### config.mk
export PLATFORM = ihp-sg13g2
export DESIGN_NAME = neuron_act_collector
export DESIGN_NICKNAME = d
export VERILOG_FILES = /design/src/rtl/neuron_act_collector.sv
export SDC_FILE = /design/constraint.sdc
export NUM_CORES = 1
export LEC_CHECK = 0
export ABC_AREA = 1
export BUFFER_PORTS_ARGS = -buffer_cell sg13g2_buf_2
export CELL_PAD_IN_SITES_DETAIL_PLACEMENT = 2
export CELL_PAD_IN_SITES_GLOBAL_PLACEMENT = 2
export CORE_ASPECT_RATIO = 1.1
export CORE_MARGIN = 30
export CORE_UTILIZATION = 35
export CTS_BUF_LIST = sg13g2_buf_16
export DETAILED_ROUTE_END_ITERATION = 16
export PLACE_DENSITY_LB_ADDON = 0.1
export SKIP_CTS_REPAIR_TIMING = 1
export SLEW_MARGIN = 20
export SYNTH_ARGS = -nofsm -noshare
export SYNTH_HDL_FRONTEND = slang
export SYNTH_SLANG_ARGS = --single-unit
export TNS_END_PERCENT = 30
### constraint.sdc
create_clock -name clk -period 1 [get_ports clk]
set_input_delay 0.1 -clock clk [delete_from_list [all_inputs] [get_ports clk]]
set_output_delay 0.1 -clock clk [all_outputs]
set_load 0.02 [all_outputs]
### src/rtl/neuron_act_collector.sv
// neuron_act_collector
//   Output stage of the time-multiplexed dot-product neuron. Each accepted
//   result passes through a fixed activation (identity, ReLU or leaky ReLU).
//   NUM_NEURONS consecutive results are collected into one layer vector.
//   The vector is handed to the next layer over a valid/ready handshake.
//   Two ping-pong banks let one vector fill while the other waits for the
//   consumer.
//
// Ports
//   clk         clock, rising edge
//   rst_n       asynchronous active-low reset
//   clear       synchronous flush of both banks, indices and overflow
//   valid_in    res_in carries the result for slot neuron_idx
//   res_in      signed neuron result
//   neuron_idx  slot the next accepted result is written to
//   vec_valid   vec_data holds a complete layer vector
//   vec_ready   consumer accepts vec_data
//   vec_data    element k at [k*DATA_WIDTH +: DATA_WIDTH]
//   overflow    sticky: a result was dropped because both banks were full
module neuron_act_collector #(
  parameter int NUM_NEURONS = 4,
  parameter int DATA_WIDTH  = 16,
  parameter int ACT_MODE    = 1,
  parameter int LEAKY_SHIFT = 3
) (
  input  logic                              clk,
  input  logic                              rst_n,
  input  logic                              clear,
  input  logic                              valid_in,
  input  logic [DATA_WIDTH-1:0]             res_in,
  output logic [$clog2(NUM_NEURONS)-1:0]    neuron_idx,
  output logic                              vec_valid,
  input  logic                              vec_ready,
  output logic [NUM_NEURONS*DATA_WIDTH-1:0] vec_data,
  output logic                              overflow
);

  localparam int IDX_W = $clog2(NUM_NEURONS);

  typedef enum logic [1:0] {
    BANK_EMPTY   = 2'd0,
    BANK_FILLING = 2'd1,
    BANK_FULL    = 2'd2
  } bank_st_e;

  bank_st_e                      st_q [2];
  bank_st_e                      st_d [2];
  logic                          wr_bank_q, wr_bank_d;
  logic                          rd_bank_q, rd_bank_d;
  logic [IDX_W-1:0]              idx_q, idx_d;
  logic                          ovf_q, ovf_d;
  logic signed [DATA_WIDTH-1:0]  mem_q [2][NUM_NEURONS];

  logic signed [DATA_WIDTH-1:0]  act_y;
  logic                          wr_en;
  logic                          hs;
  logic                          last;

  // Arithmetic shift floors toward minus infinity, so -1 stays -1.
  function automatic logic signed [DATA_WIDTH-1:0] activate(
    input logic signed [DATA_WIDTH-1:0] x
  );
    logic signed [DATA_WIDTH-1:0] y;
    y = x;
    if (x < 0) begin
      if (ACT_MODE == 1) begin
        y = '0;
      end else if (ACT_MODE == 2) begin
        y = x >>> LEAKY_SHIFT;
      end
    end
    return y;
  endfunction

  assign act_y = activate($signed(res_in));

  // The writer never targets a FULL bank, so a write and a handshake
  // can never hit the same bank in one cycle.
  assign wr_en     = valid_in && (st_q[wr_bank_q] != BANK_FULL);
  assign vec_valid = (st_q[rd_bank_q] == BANK_FULL);
  assign hs        = vec_valid && vec_ready;
  assign last      = (idx_q == IDX_W'(NUM_NEURONS - 1));

  // Stage p0: bank state / pointer next-state
  always_comb begin
    st_d[0]   = st_q[0];
    st_d[1]   = st_q[1];
    wr_bank_d = wr_bank_q;
    rd_bank_d = rd_bank_q;
    idx_d     = idx_q;
    ovf_d     = ovf_q;
    if (clear) begin
      st_d[0]   = BANK_EMPTY;
      st_d[1]   = BANK_EMPTY;
      wr_bank_d = 1'b0;
      rd_bank_d = 1'b0;
      idx_d     = '0;
      ovf_d     = 1'b0;
    end else begin
      if (wr_en) begin
        if (last) begin
          st_d[wr_bank_q] = BANK_FULL;
          idx_d           = '0;
          wr_bank_d       = ~wr_bank_q;
        end else begin
          st_d[wr_bank_q] = BANK_FILLING;
          idx_d           = idx_q + IDX_W'(1);
        end
      end else if (valid_in) begin
        // A bank freed by this cycle's handshake is only writable next cycle.
        ovf_d = 1'b1;
      end
      if (hs) begin
        st_d[rd_bank_q] = BANK_EMPTY;
        rd_bank_d       = ~rd_bank_q;
      end
    end
  end

  always_ff @(posedge clk or negedge rst_n) begin
    if (!rst_n) begin
      st_q[0]   <= BANK_EMPTY;
      st_q[1]   <= BANK_EMPTY;
      wr_bank_q <= 1'b0;
      rd_bank_q <= 1'b0;
      idx_q     <= '0;
      ovf_q     <= 1'b0;
    end else begin
      st_q[0]   <= st_d[0];
      st_q[1]   <= st_d[1];
      wr_bank_q <= wr_bank_d;
      rd_bank_q <= rd_bank_d;
      idx_q     <= idx_d;
      ovf_q     <= ovf_d;
    end
  end

  // Storage is cleared on reset so vec_data reads as zero out of reset.
  always_ff @(posedge clk or negedge rst_n) begin
    if (!rst_n) begin
      for (int b = 0; b < 2; b++) begin
        for (int k = 0; k < NUM_NEURONS; k++) begin
          mem_q[b][k] <= '0;
        end
      end
    end else if (wr_en && !clear) begin
      mem_q[wr_bank_q][idx_q] <= act_y;
    end
  end

  // Stage p1: read side
  always_comb begin
    vec_data = '0;
    for (int k = 0; k < NUM_NEURONS; k++) begin
      vec_data[k*DATA_WIDTH +: DATA_WIDTH] = mem_q[rd_bank_q][k];
    end
  end

  assign neuron_idx = idx_q;
  assign overflow   = ovf_q;

endmodule

======== Yosys cells after proc, flatten, opt, wreduce, memory -nomap -nowiden ========
Cells that the tools add are included.
word-level totals
  flip-flop bits (word level) ............. 137
  input bits .............................. 21
  output and inout port bits .............. 68
  word-level logic and storage cells ...... 87
cells by class
  $add $sub $neg .......................... 1
  $lt $le $gt $ge ......................... 7
  eq/ne operators ......................... 4
  multiplexer cells ....................... 35
  bitwise gates (word level) .............. 13
  reductions and logical operators ........ 13
operators with widths
  operator               count
  $mux W64               4
  $bwmux W128            1
  $demux W64 S1          1
  $demux W16 S2          1
  $mux W16               2
  $mux W2                11
  $mux W4                5
  $lt A16 B1 Y1 const B  1
  $mux W1                8
  $reduce_bool A2 Y1     4
  $logic_and A1 B1 Y1    6
  $and A2 B2 Y2          2
  $and A4 B4 Y4          1
  $demux W2 S1           2
  $eq A2 B2 Y1 const B   2
  $ge A2 B2 Y1 const B   2
  $lt A2 B1 Y1 const B   2
  $ne A2 B2 Y1 const B   2
  $not A1 Y2             2
  $not A2 Y2             2
  $not A4 Y4             1
  $or A2 B2 Y2           2
  $reduce_and A2 Y1      2
  $ge A3 B3 Y1 const B   1
  other kinds (5)        6

======== Longest topological paths before layout ========
Gate-level depths: netlist (run 1).
  depth after elaboration ................. 13
  gate-level depth with buffers ........... 9

======== Worst setup path before layout (run 1) ========
No wires, ideal clock.
  path type ............................... reg2reg
  from .................................... register idx_q[1] (netlist: neuron_idx[1])
  to ...................................... register mem_q[10] (netlist name)
  setup time .............................. 0.119 ns
  arrival ................................. 0.880 ns
  data required time ...................... 0.881 ns
  path slack .............................. 0.001 ns
  stages on the path, launching flop included .. 8
  path buffers ............................ 2
  period minus slack after synthesis ...... 0.999 ns
  cell sequence ........................... dfrbpq_1 > nand2_1 > inv_1 > nand3_1 > buf_4 > buf_8 > nand2_1 > nand2_1
between the ends
  cells in the longest elaborated chain, start to end .. 8
RTL lines
  element                                                             line  text
  start: declaration                                                  50    logic [IDX_W-1:0] idx_q, idx_d;
  start signal: assignment                                            133   idx_q <= idx_d;
  $not A2 Y3 (not written as such) (*)                                147   mem_q[wr_bank_q][idx_q] <= act_y;
  $ge A3 B3 Y1 (not written as such) or $lt A3 B1 Y1 (tied branches)  147
  $logic_and A1 B1 Y1 (not written as such)                           147
  $mux W16 (not written as such)                                      147
  $demux W16 S2 (*)                                                   147
  $mux W64 (not written as such) (*)                                  147
  $demux W64 S1 (*)                                                   147
  $bwmux W128 (*)                                                     147
  end signal: indexed assignment                                      147
  end: declaration                                                    52    logic signed [DATA_WIDTH-1:0] mem_q [2][NUM_NEURONS];
Mark *: on every way between the ends. The rest lies on a longest branch, timed or not.
A chain may end at the register's enable or synchronous reset.

======== Final worst setup path (run 1) ========
  from .................................... register wr_bank_q
  to ...................................... register mem_q[18] (netlist name)
between the ends
  cells in the longest elaborated chain, start to end .. 7
RTL lines
  element                                      line     text
  start: declaration                           48       logic wr_bank_q, wr_bank_d;
  start signal: assignment                     131      wr_bank_q <= wr_bank_d;
  $not A1 Y2 (not written as such) (*)         79, 147
  $mux W2 (not written as such) (3 in series)  79       assign wr_en = valid_in && (st_q[wr_bank_q] != BANK_FULL);
  $ne A2 B2 Y1                                 79
  $logic_and A1 B1 Y1                          79
  $logic_and A1 B1 Y1                          146      end else if (wr_en && !clear) begin
Mark *: on every way between the ends. The rest lies on a longest branch, timed or not. The select of a mux whose other input is x is not followed.

==> results of run 1 <==
## stage by stage
stage,std cells,power [mW]
6_report,910,22.1
5_1_grt,910,22.9
4_1_cts,893,21.8
3_5_place_dp,843,12.3
3_3_place_gp,840,12.1
2_1_floorplan,651,10.7
## power by group through the flow
stage	Sequential [mW]	Clock [mW]	Combinational (mW)
after CTS	8.87	9.50	3.41
after global routing	8.97	9.78	4.16
after global placement	8.86	0	3.25
after detailed placement	8.90	0	3.36
after floorplan	8.79	0	1.89
final	8.88	9.47	3.78
## worst paths after layout
path	startpoint	to	slack [ns]	cells past startpoint
worst max-delay path	wr_bank_q$_DFFE_PN0P_	mem_q[18]$_DFFE_PN0P_	-0.17	10
worst min-delay path	valid_in	overflow$_DFFE_PN0P_	0.05	3
worst max register to register	wr_bank_q$_DFFE_PN0P_	mem_q[18]$_DFFE_PN0P_	-0.17	10
worst min register to register	mem_q[38]$_DFFE_PN0P_	mem_q[38]$_DFFE_PN0P_	0.28	2
max in group asynchronous	rst_n	mem_q[106]$_DFFE_PN0P_	0.33	4
min in group asynchronous	rst_n	mem_q[114]$_DFFE_PN0P_	0.09	1
## per-layer routing
layer,GRT usage [%],routed length (µm),up-vias
Metal3,10.3,12300,39
Metal1,-,-,2771
Metal5,0,14,-
Metal2,19.3,18900,2576
Metal4,0.213,415,2
## cells in the final DEF, fill, tap and decap left out, types with 13 or more instances in the layout
cell      Yosys  routed
mux2_1       45      42
dfrbpq_1    129     127
a21oi_2      15      28
o21ai_1      17      17
nor2_1       75      68
inv_1        43      41
buf_8        15      60
buf_16        1      57
nand2_1     131     123
buf_4         5      13
buf_1        15      75
a21oi_1      65      52
buf_2         8      96
nor2_2       19      26
nand3_1      52      52
## kinds of logic (layout without fill, tap and decap cells)
| logic type | count (synthesis) | after routing | synth area share [%] |
|---|---|---|---|
| DFF | 129 | 129 | 55.9 |
| other | 1 | 4 | 0.0641 |
| muxes | 45 | 45 | 7.22 |
| buffers and inverters | 89 | 348 | 8.21 |
| and+or+nand+nor | 285 | 285 | 19.9 |
| AOI/OAI and AO/OA | 99 | 99 | 8.74 |
## layout make-up
type | instances | share of cell area (%)
Timing Repair Buffer | 253 | 20.6
Clock inverter | 1 | 0.0331
Sequential cell | 129 | 38.4
Multi-Input combinational cell | 429 | 25.5
Inverter | 45 | 1.73
Clock buffer | 49 | 13.5
Tie cell | 4 | 0.176
## worst reg2reg max path, stage delays in order (launching register included)
cell      delay, ns
dfrbpq_2       0.20
inv_4          0.03
nand3_1        0.05
nand3_1        0.11
buf_4          0.11
nor3_2         0.07
buf_2          0.12
buf_8          0.10
buf_8          0.08
nand3_1        0.11
nand2_2        0.06
## state kept, by name (all words and copies together), names as in the netlist
signal      flops
neuron_idx      2
mem_q         120
rd_bank_q       1
st_q            4
wr_bank_q       1
overflow        1
==> flow_summary.toml, run 1 <==
[outcome]
run_status = "finished, violations left"
violations = "fanout limit, setup timing"

[drt]
dr.pass1.iters = 4
post_drt_wl_per_cell_um = 34.8
ant_nets = 0
via_per_inst = 5.92
drc = 0
first_iter_violations = 198
num_vias = 5388
wirelength_um = 31700

[yosys]
synthCells = 648
synth_ff_type = "dfrbpq_1"
yosys.cell_types.count = 25
ys_ff_latch = 129
syn_avg_cell_area_um2 = 17.5
yosysMostFrequentCell = "nand2_1"
synth_top_area_share_pct = 55.9
synthTopCellsByCount = "nand2_1 (131), dfrbpq_1 (129), nor2_1 (75), a21oi_1 (65), nand3_1 (52)"
netlist_area_um2 = 11300
ys_seq_area_share_pct = 55.9
synth_area_leaders = "dfrbpq_1 (56%), nand2_1 (8.4%), mux2_1 (7.2%)"
yosys_warnings = 1
synth_top_area_cell = "dfrbpq_1"

[placed_design]
place_ws_ns = -0.192
placed_cell_area_um2 = 13200
io_buffers = 84
gp_congestion = 0.510
dp_hpwl_um = 23900

[timing]
rsz0062_at_grt = "true"
skew_ns = 0.00481
fmax_mhz = 852
layout_min_cycle_time_ns = 1.17
drv_fanout = 1
max-slew-margin-rel_pct = 89.1
finalSetupViolCount = 164
tightest_slew_ns = 0.273
finalSetupTns_ns = -15.82
finalCritPeriodShare_pct = 117
hold_viol = 0
postLayoutSetupSlackWorst_ns = -0.173
hold_ws_ns = 0.0523
drv_slew = 0

[critical_path]
cp_data_required_time_ns = 1.16
worstPathArrival_ns = 1.34
crit_top_cell = "nand3_1"
critical_path_class = "flip-flop to flip-flop"
end_kind = "flip-flop"
cp_top_family = "buffers and inverters"
slowest_stage = "dfrbpq_2"
start_kind = "flip-flop"
cpPeakStageDelay_ns = 0.20
worst-path-max-fanout = 7
worst-path-buf-inv = 5
cp_cell_sequence = "inv_4 -> nand3_1 -> nand3_1 -> buf_4 -> nor3_2 -> buf_2 -> buf_8 -> buf_8 -> nand3_1 -> nand2_2"

[global_route]
grt_max_degree = 17
antenna_found_initial = 0
overflow = 0
grt_pass1_wl_um = 46500
grt_pass1_vias = 6037
grt.total_usage_pct = 7.19

[clocking]
clk_pin_slew_worst_paths_ns = 0.02
cts_root_buf = "buf_16"
cts_sinks = 129
htreeDepth = 5
clk_latency_ns = 0.29
cts_made_buffers = 49
cts_tree = "done"
clock_path_buffers = 3

[die]
coreArea_um2 = 31700
fp.dieArea_um2 = 57500
n_tap_cell = 0
die_y_um = 249
io_pins = 89
core.rowCount = 49
start_util_pct = 35.7
die_w_um = 231

[final_layout]
multi_input_area_um2 = 4200
area_delta_synth_final_pct = 45.5
n_fill_cell = 1847
nNetsFinal = 932
area.sequential_um2 = 6320
insertedDiodeCount = 0
fin_util_pct = 52.0
drive_above_1_share_pct = 33.2
stdcell_area_um2 = 16500

[min_path]
hp-class = "input port to flip-flop"

[pwr]
powerDensity_nw_per_um2 = 1340
power_frac_clock_pct = 42.8
intPower_mw = 17.4
comb_power_share_pct = 17.1
swShare_pct = 21.4
seq_power_share_pct = 40.1
ir_worst_vdd_v = 0.0162
total_leakage_power_nw = 1100
power_switching_mw = 4.74

[job]
cap_violations = 0
(Power assumes the default switching activity.)
==> run 2: changes to the inputs <==
--- a/config.mk
+++ b/config.mk
@@ -9,7 +9,7 @@
 export BUFFER_PORTS_ARGS = -buffer_cell sg13g2_buf_2
 export CELL_PAD_IN_SITES_DETAIL_PLACEMENT = 2
 export CELL_PAD_IN_SITES_GLOBAL_PLACEMENT = 2
-export CORE_ASPECT_RATIO = 1.1
+export CORE_ASPECT_RATIO = 0.7
 export CORE_MARGIN = 30
 export CORE_UTILIZATION = 35
 export CTS_BUF_LIST = sg13g2_buf_16
==> run 2 against run 1 <==
Against the previous run: the run still ends with fanout limit, setup timing unresolved; clock power about the same; count of clock-buffer cells in the layout unchanged; register-to-register slack about the same; sequential share of layout area decreased by 0.88 points; combinational power increased by 6.3%; global-route usage decreased by 0.088 points; routed wire length increased by 2.8%; first-iteration DRC count decreased by 6.6%; die area increased by 0.56%; maximum frequency decreased by 1.2%; largest cell class unchanged.
==> flow_summary.toml, run 2 (synthesis gave the netlist of run 1 again) <==
[die]
core.rowCount = 39
die_w_um = 275
fp.dieArea_um2 = 57800
start_util_pct = 35.8
n_tap_cell = 0
die_y_um = 210
io_pins = 89
coreArea_um2 = 31600

[timing]
postLayoutSetupSlackWorst_ns = -0.187
finalSetupTns_ns = -12.13
max-slew-margin-rel_pct = 89.7
rsz0062_at_grt = "true"
tightest_slew_ns = 0.258
hold_viol = 0
finalSetupViolCount = 159
skew_ns = 0.00443
layout_min_cycle_time_ns = 1.19
drv_fanout = 1
finalCritPeriodShare_pct = 119
drv_slew = 0
fmax_mhz = 842

[global_route]
antenna_found_initial = 0
use_metal3_pct = 11.6
overflow = 0
grt_pass1_vias = 5892
grt.total_usage_pct = 7.10
grt_max_degree = 17
grt_pass1_wl_um = 46300
grt-busiest-layer = "Metal2"
use_metal2_pct = 17.3
metal4_usage_pct = 0.0148

[clocking]
cts_root_buf = "buf_16"
cts_made_buffers = 49
clk_pin_slew_worst_paths_ns = 0.02
htreeDepth = 5
clock_path_buffers = 3
cts_tree = "done"
cts_sinks = 129
clk_latency_ns = 0.29

[critical_path]
critical_path_class = "flip-flop to flip-flop"
start_kind = "flip-flop"
worstPathArrival_ns = 1.35
slowest_stage = "dfrbpq_2"
worst-path-max-fanout = 7
cp_top_family = "simple AND/OR/NAND/NOR gates"
cp_cell_sequence = "inv_2 -> nand3_1 -> nand3_1 -> buf_2 -> nor2_2 -> nand3_1 -> buf_4 -> buf_8 -> nand2_1 -> nand2_1"
worst-path-buf-inv = 4
r2r_setup_slack_ns = -0.19
crit_top_cell = "nand3_1"
cpPeakStageDelay_ns = 0.18
end_kind = "flip-flop"
cp_data_required_time_ns = 1.16

[placed_design]
io_buffers = 84
placed_cell_area_um2 = 13200
dp_hpwl_um = 24200
gp_congestion = 0.517

[drt]
drc = 0
dr.pass1.iters = 4
first_iter_violations = 185
post_drt_wl_per_cell_um = 35.7
ant_nets = 0
num_vias = 5316
wirelength_um = 32600
via_per_inst = 5.83

[final_layout]
final_common_cell = "dfrbpq_1"
n_fill_cell = 1828
final_cell_mix = "dfrbpq_1 (125), nand2_1 (97), buf_2 (95), buf_1 (74)"
area.sequential_um2 = 6330
drive_above_1_share_pct = 38.8
top_register = "mem_q"
area_delta_synth_final_pct = 49.0
stdcell_area_um2 = 16900
largest_reg_flops = 120
nNetsFinal = 934
multi_input_area_um2 = 4380
insertedDiodeCount = 0

[pwr]
swShare_pct = 21.5
power_switching_mw = 4.82
power_frac_clock_pct = 42.2
comb_power_share_pct = 18.0
ir_worst_vdd_v = 0.0242
total_power_mw = 22.4
seq_power_share_pct = 39.8
intPower_mw = 17.6
powerDensity_nw_per_um2 = 1330
total_leakage_power_nw = 1090

[outcome]
run_status = "finished, violations left"
violations = "fanout limit, setup timing"

[job]
cap_violations = 0

[min_path]
hp-class = "input port to flip-flop"
## run 2: changes by cell type in the layout (fill, tap and decap cells not counted), moves of 3 or more
cell | before | now
buf_4 | 13 | 10
mux2_2 | 3 | 6
a21oi_1 | 52 | 46
a21oi_2 | 28 | 34
buf_16 | 57 | 62
nor2_2 | 26 | 37
nor2_1 | 68 | 57
nand2_2 | 9 | 35
mux2_1 | 42 | 39
nand2_1 | 123 | 97
## run 2: worst register-to-register path, stage delays in order (launching register included)
cell and delay (ns):
dfrbpq_2 0.18, inv_2 0.04, nand3_1 0.05, nand3_1 0.14, buf_2 0.12, nor2_2 0.10
nand3_1 0.10, buf_4 0.12, buf_8 0.09, nand2_1 0.05, nand2_1 0.06
## run 2: power groups by stage
| stage | clock network, mW | registers (mW) | logic (mW) |
|---|---|---|---|
| after floorplan | 0 | 8.79 | 1.89 |
| after global placement | 0 | 8.88 | 3.24 |
| after detailed placement | 0 | 8.92 | 3.33 |
| after CTS | 9.48 | 8.89 | 3.38 |
| after global routing | 9.76 | 9.00 | 4.39 |
| final | 9.45 | 8.91 | 4.02 |
## run 2: area by class of cell
cell class,instances,share of cell area (%)
Sequential cell,129,37.5
Timing Repair Buffer,255,21.4
Clock inverter,1,0.0323
Tie cell,4,0.172
Multi-Input combinational cell,429,26.0
Clock buffer,49,13.2
Inverter,45,1.72
## run 2: path summary, 6_finish.rpt
kind                                       start               endpoint  depth (start not counted)
min in group asynchronous                  rst_n  mem_q[21]$_DFFE_PN0P_                          2
max                        wr_bank_q$_DFFE_PN0P_  mem_q[24]$_DFFE_PN0P_                         10
max in group asynchronous                  rst_n  mem_q[70]$_DFFE_PN0P_                          4
max reg2reg                wr_bank_q$_DFFE_PN0P_  mem_q[24]$_DFFE_PN0P_                         10
min reg2reg                 overflow$_DFFE_PN0P_   overflow$_DFFE_PN0P_                          2
min                                     valid_in   overflow$_DFFE_PN0P_                          4
## run 2: metal layers
metal / wire [µm] / share of wire [%] / vias to the layer above
Metal1: - / - / 2758
Metal2: 18100 / 55 / 2525
Metal3: 14300 / 44 / 33
Metal4: 257 / 0.79 / 0
Metal5: 0 / 0 / -
## run 2: through the flow
| step | util [%] | hold slack, ns | setup slack (ns) | cells |
|---|---|---|---|---|
| floorplan | - | 0.181 | 0.00115 | 651 |
| CTS | 48.8 | -0.0458 | -0.268 | 896 |
| finish | 53.3 | 0.110 | -0.187 | 912 |
| global route | 53.3 | 0.0948 | -0.265 | 912 |
| detailed placement | 41.8 | 0.278 | -0.144 | 846 |
| global placement | 41.8 | 0.270 | -0.0955 | 845 |
==> run 3: changes to the inputs <==
--- a/config.mk
+++ b/config.mk
@@ -10,8 +10,7 @@
 export CELL_PAD_IN_SITES_DETAIL_PLACEMENT = 2
 export CELL_PAD_IN_SITES_GLOBAL_PLACEMENT = 2
 export CORE_ASPECT_RATIO = 0.7
-export CORE_MARGIN = 30
-export CORE_UTILIZATION = 35
+export CORE_UTILIZATION = 42
 export CTS_BUF_LIST = sg13g2_buf_16
 export DETAILED_ROUTE_END_ITERATION = 16
 export PLACE_DENSITY_LB_ADDON = 0.1
==> constraint.sdc (replaced) <==
create_clock -name clk -period 1.5 [get_ports clk]
set_input_delay 0.15 -clock clk [delete_from_list [all_inputs] [get_ports clk]]
set_output_delay 0.15 -clock clk [all_outputs]
set_load 0.02 [all_outputs]
==> run 3 against run 2 <==
Against the previous run: the flow finishes with violations (fanout limit); sequential power down 33%; cell count down 7.2%; hold slack worse by 0.062 ns; via count about the same; total power down 36%; highest routed layer unchanged; clock skew up 0.0020 ns.
==> flow_summary.toml, run 3 (synthesis gave the netlist of run 1 again) <==
[final_layout]
nNetsFinal = 868
insertedDiodeCount = 0
largest_reg_flops = 120
final_cell_mix = "nand2_1 (131), dfrbpq_1 (127), buf_2 (103), nor2_1 (75), buf_1 (74)"
top_register = "mem_q"
area.sequential_um2 = 6320
fin_cells = 846
multi_input_area_um2 = 4060
final_common_cell = "nand2_1"
n_fill_cell = 1472
drive_above_1_share_pct = 24.1
area_delta_synth_final_pct = 29.2

[global_route]
grt_pass1_vias = 5905
grt.total_usage_pct = 10.5
antenna_found_initial = 0
metal4_usage_pct = 0.0569
use_metal2_pct = 27.8
use_metal3_pct = 15.9
grt_max_degree = 17
grt_pass1_wl_um = 46400
grt-busiest-layer = "Metal2"
overflow = 0

[placed_design]
dp_hpwl_um = 21800
dp.cells = 794
io_buffers = 84
gp_congestion = 0.499
place_ws_ns = 0.0354

[critical_path]
worst-path-buf-inv = 2
cpPeakStageDelay_ns = 0.27
worst-path-max-fanout = 6
critical_path_class = "flip-flop to flip-flop"
cp_top_family = "simple AND/OR/NAND/NOR gates"
crit_top_cell = "nand2_1"
end_kind = "flip-flop"
worstPathArrival_ns = 1.53
cp_data_required_time_ns = 1.65
cp_cell_sequence = "inv_1 -> nand2_2 -> nor2_1 -> nor3_1 -> nand2_1 -> nor2_2 -> buf_1 -> nand2_1 -> o21ai_1"
start_kind = "flip-flop"
slowest_stage = "nor2_2"

[timing]
drv_slew = 0
rsz0062_at_grt = "true"
finalCritPeriodShare_pct = 92.3
hold_viol = 0
drv_fanout = 1
postLayoutSetupSlackWorst_ns = 0.115
skew_ns = 0.00642
max-slew-margin-rel_pct = 86.5
finalSetupViolCount = 0
fmax_mhz = 722
tightest_slew_ns = 0.339
layout_min_cycle_time_ns = 1.39

[drt]
first_iter_violations = 289
dr.pass1.iters = 4
post_drt_wl_per_cell_um = 36.7
num_vias = 5320
ant_nets = 0
drc = 0
via_per_inst = 6.29
wirelength_um = 31100

[die]
fp.dieArea_um2 = 39800
io_pins = 89
start_util_pct = 43.7
n_tap_cell = 0
die_y_um = 172
coreArea_um2 = 25900
core.rowCount = 35
die_w_um = 231

[job]
cap_violations = 0

[clocking]
cts_tree = "done"
clk_pin_slew_worst_paths_ns = 0.02
cts_made_buffers = 49
htreeDepth = 5
cts_root_buf = "buf_16"
clk_latency_ns = 0.29
clock_path_buffers = 3
cts_sinks = 129

[min_path]
hp-class = "input port to flip-flop"

[pwr]
total_leakage_power_nw = 822
ir_worst_vdd_v = 0.0204
powerDensity_nw_per_um2 = 983
total_power_mw = 14.4

[outcome]
run_status = "finished, violations left"
violations = "fanout limit"
## run 3: cell types whose count changed in the layout (fill, tap and decap cells not counted), sizes merged
cell         previous run  this run
buf                   303       238
dlygate4sd3             1         0
## run 3: report_power, final
part,switching (mW),internal [mW]
sequential,0.291,5.65
combinational,1.22,0.887
clock,1.61,4.72
total,3.12,11.3
## run 3: layout make-up
cell class | count | share of cell area, %
inverter | 45 | 1.89
multi-input combinational | 429 | 27.8
clock buffer | 49 | 15.2
clock inverter | 1 | 0.0372
tie | 4 | 0.199
sequential | 129 | 43.2
timing repair buffer | 189 | 11.7
## run 3: worst paths after layout
kind	from	end	slack (ns)	depth (start not counted)
min in group asynchronous	rst_n	mem_q[113]$_DFFE_PN0P_	0.12	1
hold reg to reg	mem_q[25]$_DFFE_PN0P_	mem_q[25]$_DFFE_PN0P_	0.30	2
max in group asynchronous	rst_n	st_q[2]$_DFF_PN0_	0.88	3
hold / removal	vec_ready	st_q[3]$_DFF_PN0_	0.05	2
setup / recovery	st_q[2]$_DFF_PN0_	mem_q[60]$_DFFE_PN0P_	0.11	9
setup reg to reg	st_q[2]$_DFF_PN0_	mem_q[60]$_DFFE_PN0P_	0.11	9
## run 3: metal layers
metal   vias up  wire length, µm
Metal4        0              476
Metal1     2623                -
Metal5        -                0
Metal3       53            13200
Metal2     2644            17400
## run 3: per-stage QoR
| step | setup TNS, ns | hold WS, ns | cell area (µm²) | util (%) |
|---|---|---|---|---|
| finish | 0 | 0.0480 | 14600 | 56.4 |
| global route | -0.0315 | 0.0189 | 14600 | 56.4 |
| CTS | -1.53 | 0.0205 | 14600 | 56.3 |
| detailed placement | 0 | 0.281 | 12400 | 47.7 |
| global placement | 0 | 0.271 | 12400 | 47.7 |
| floorplan | 0 | 0.231 | 11300 | - |
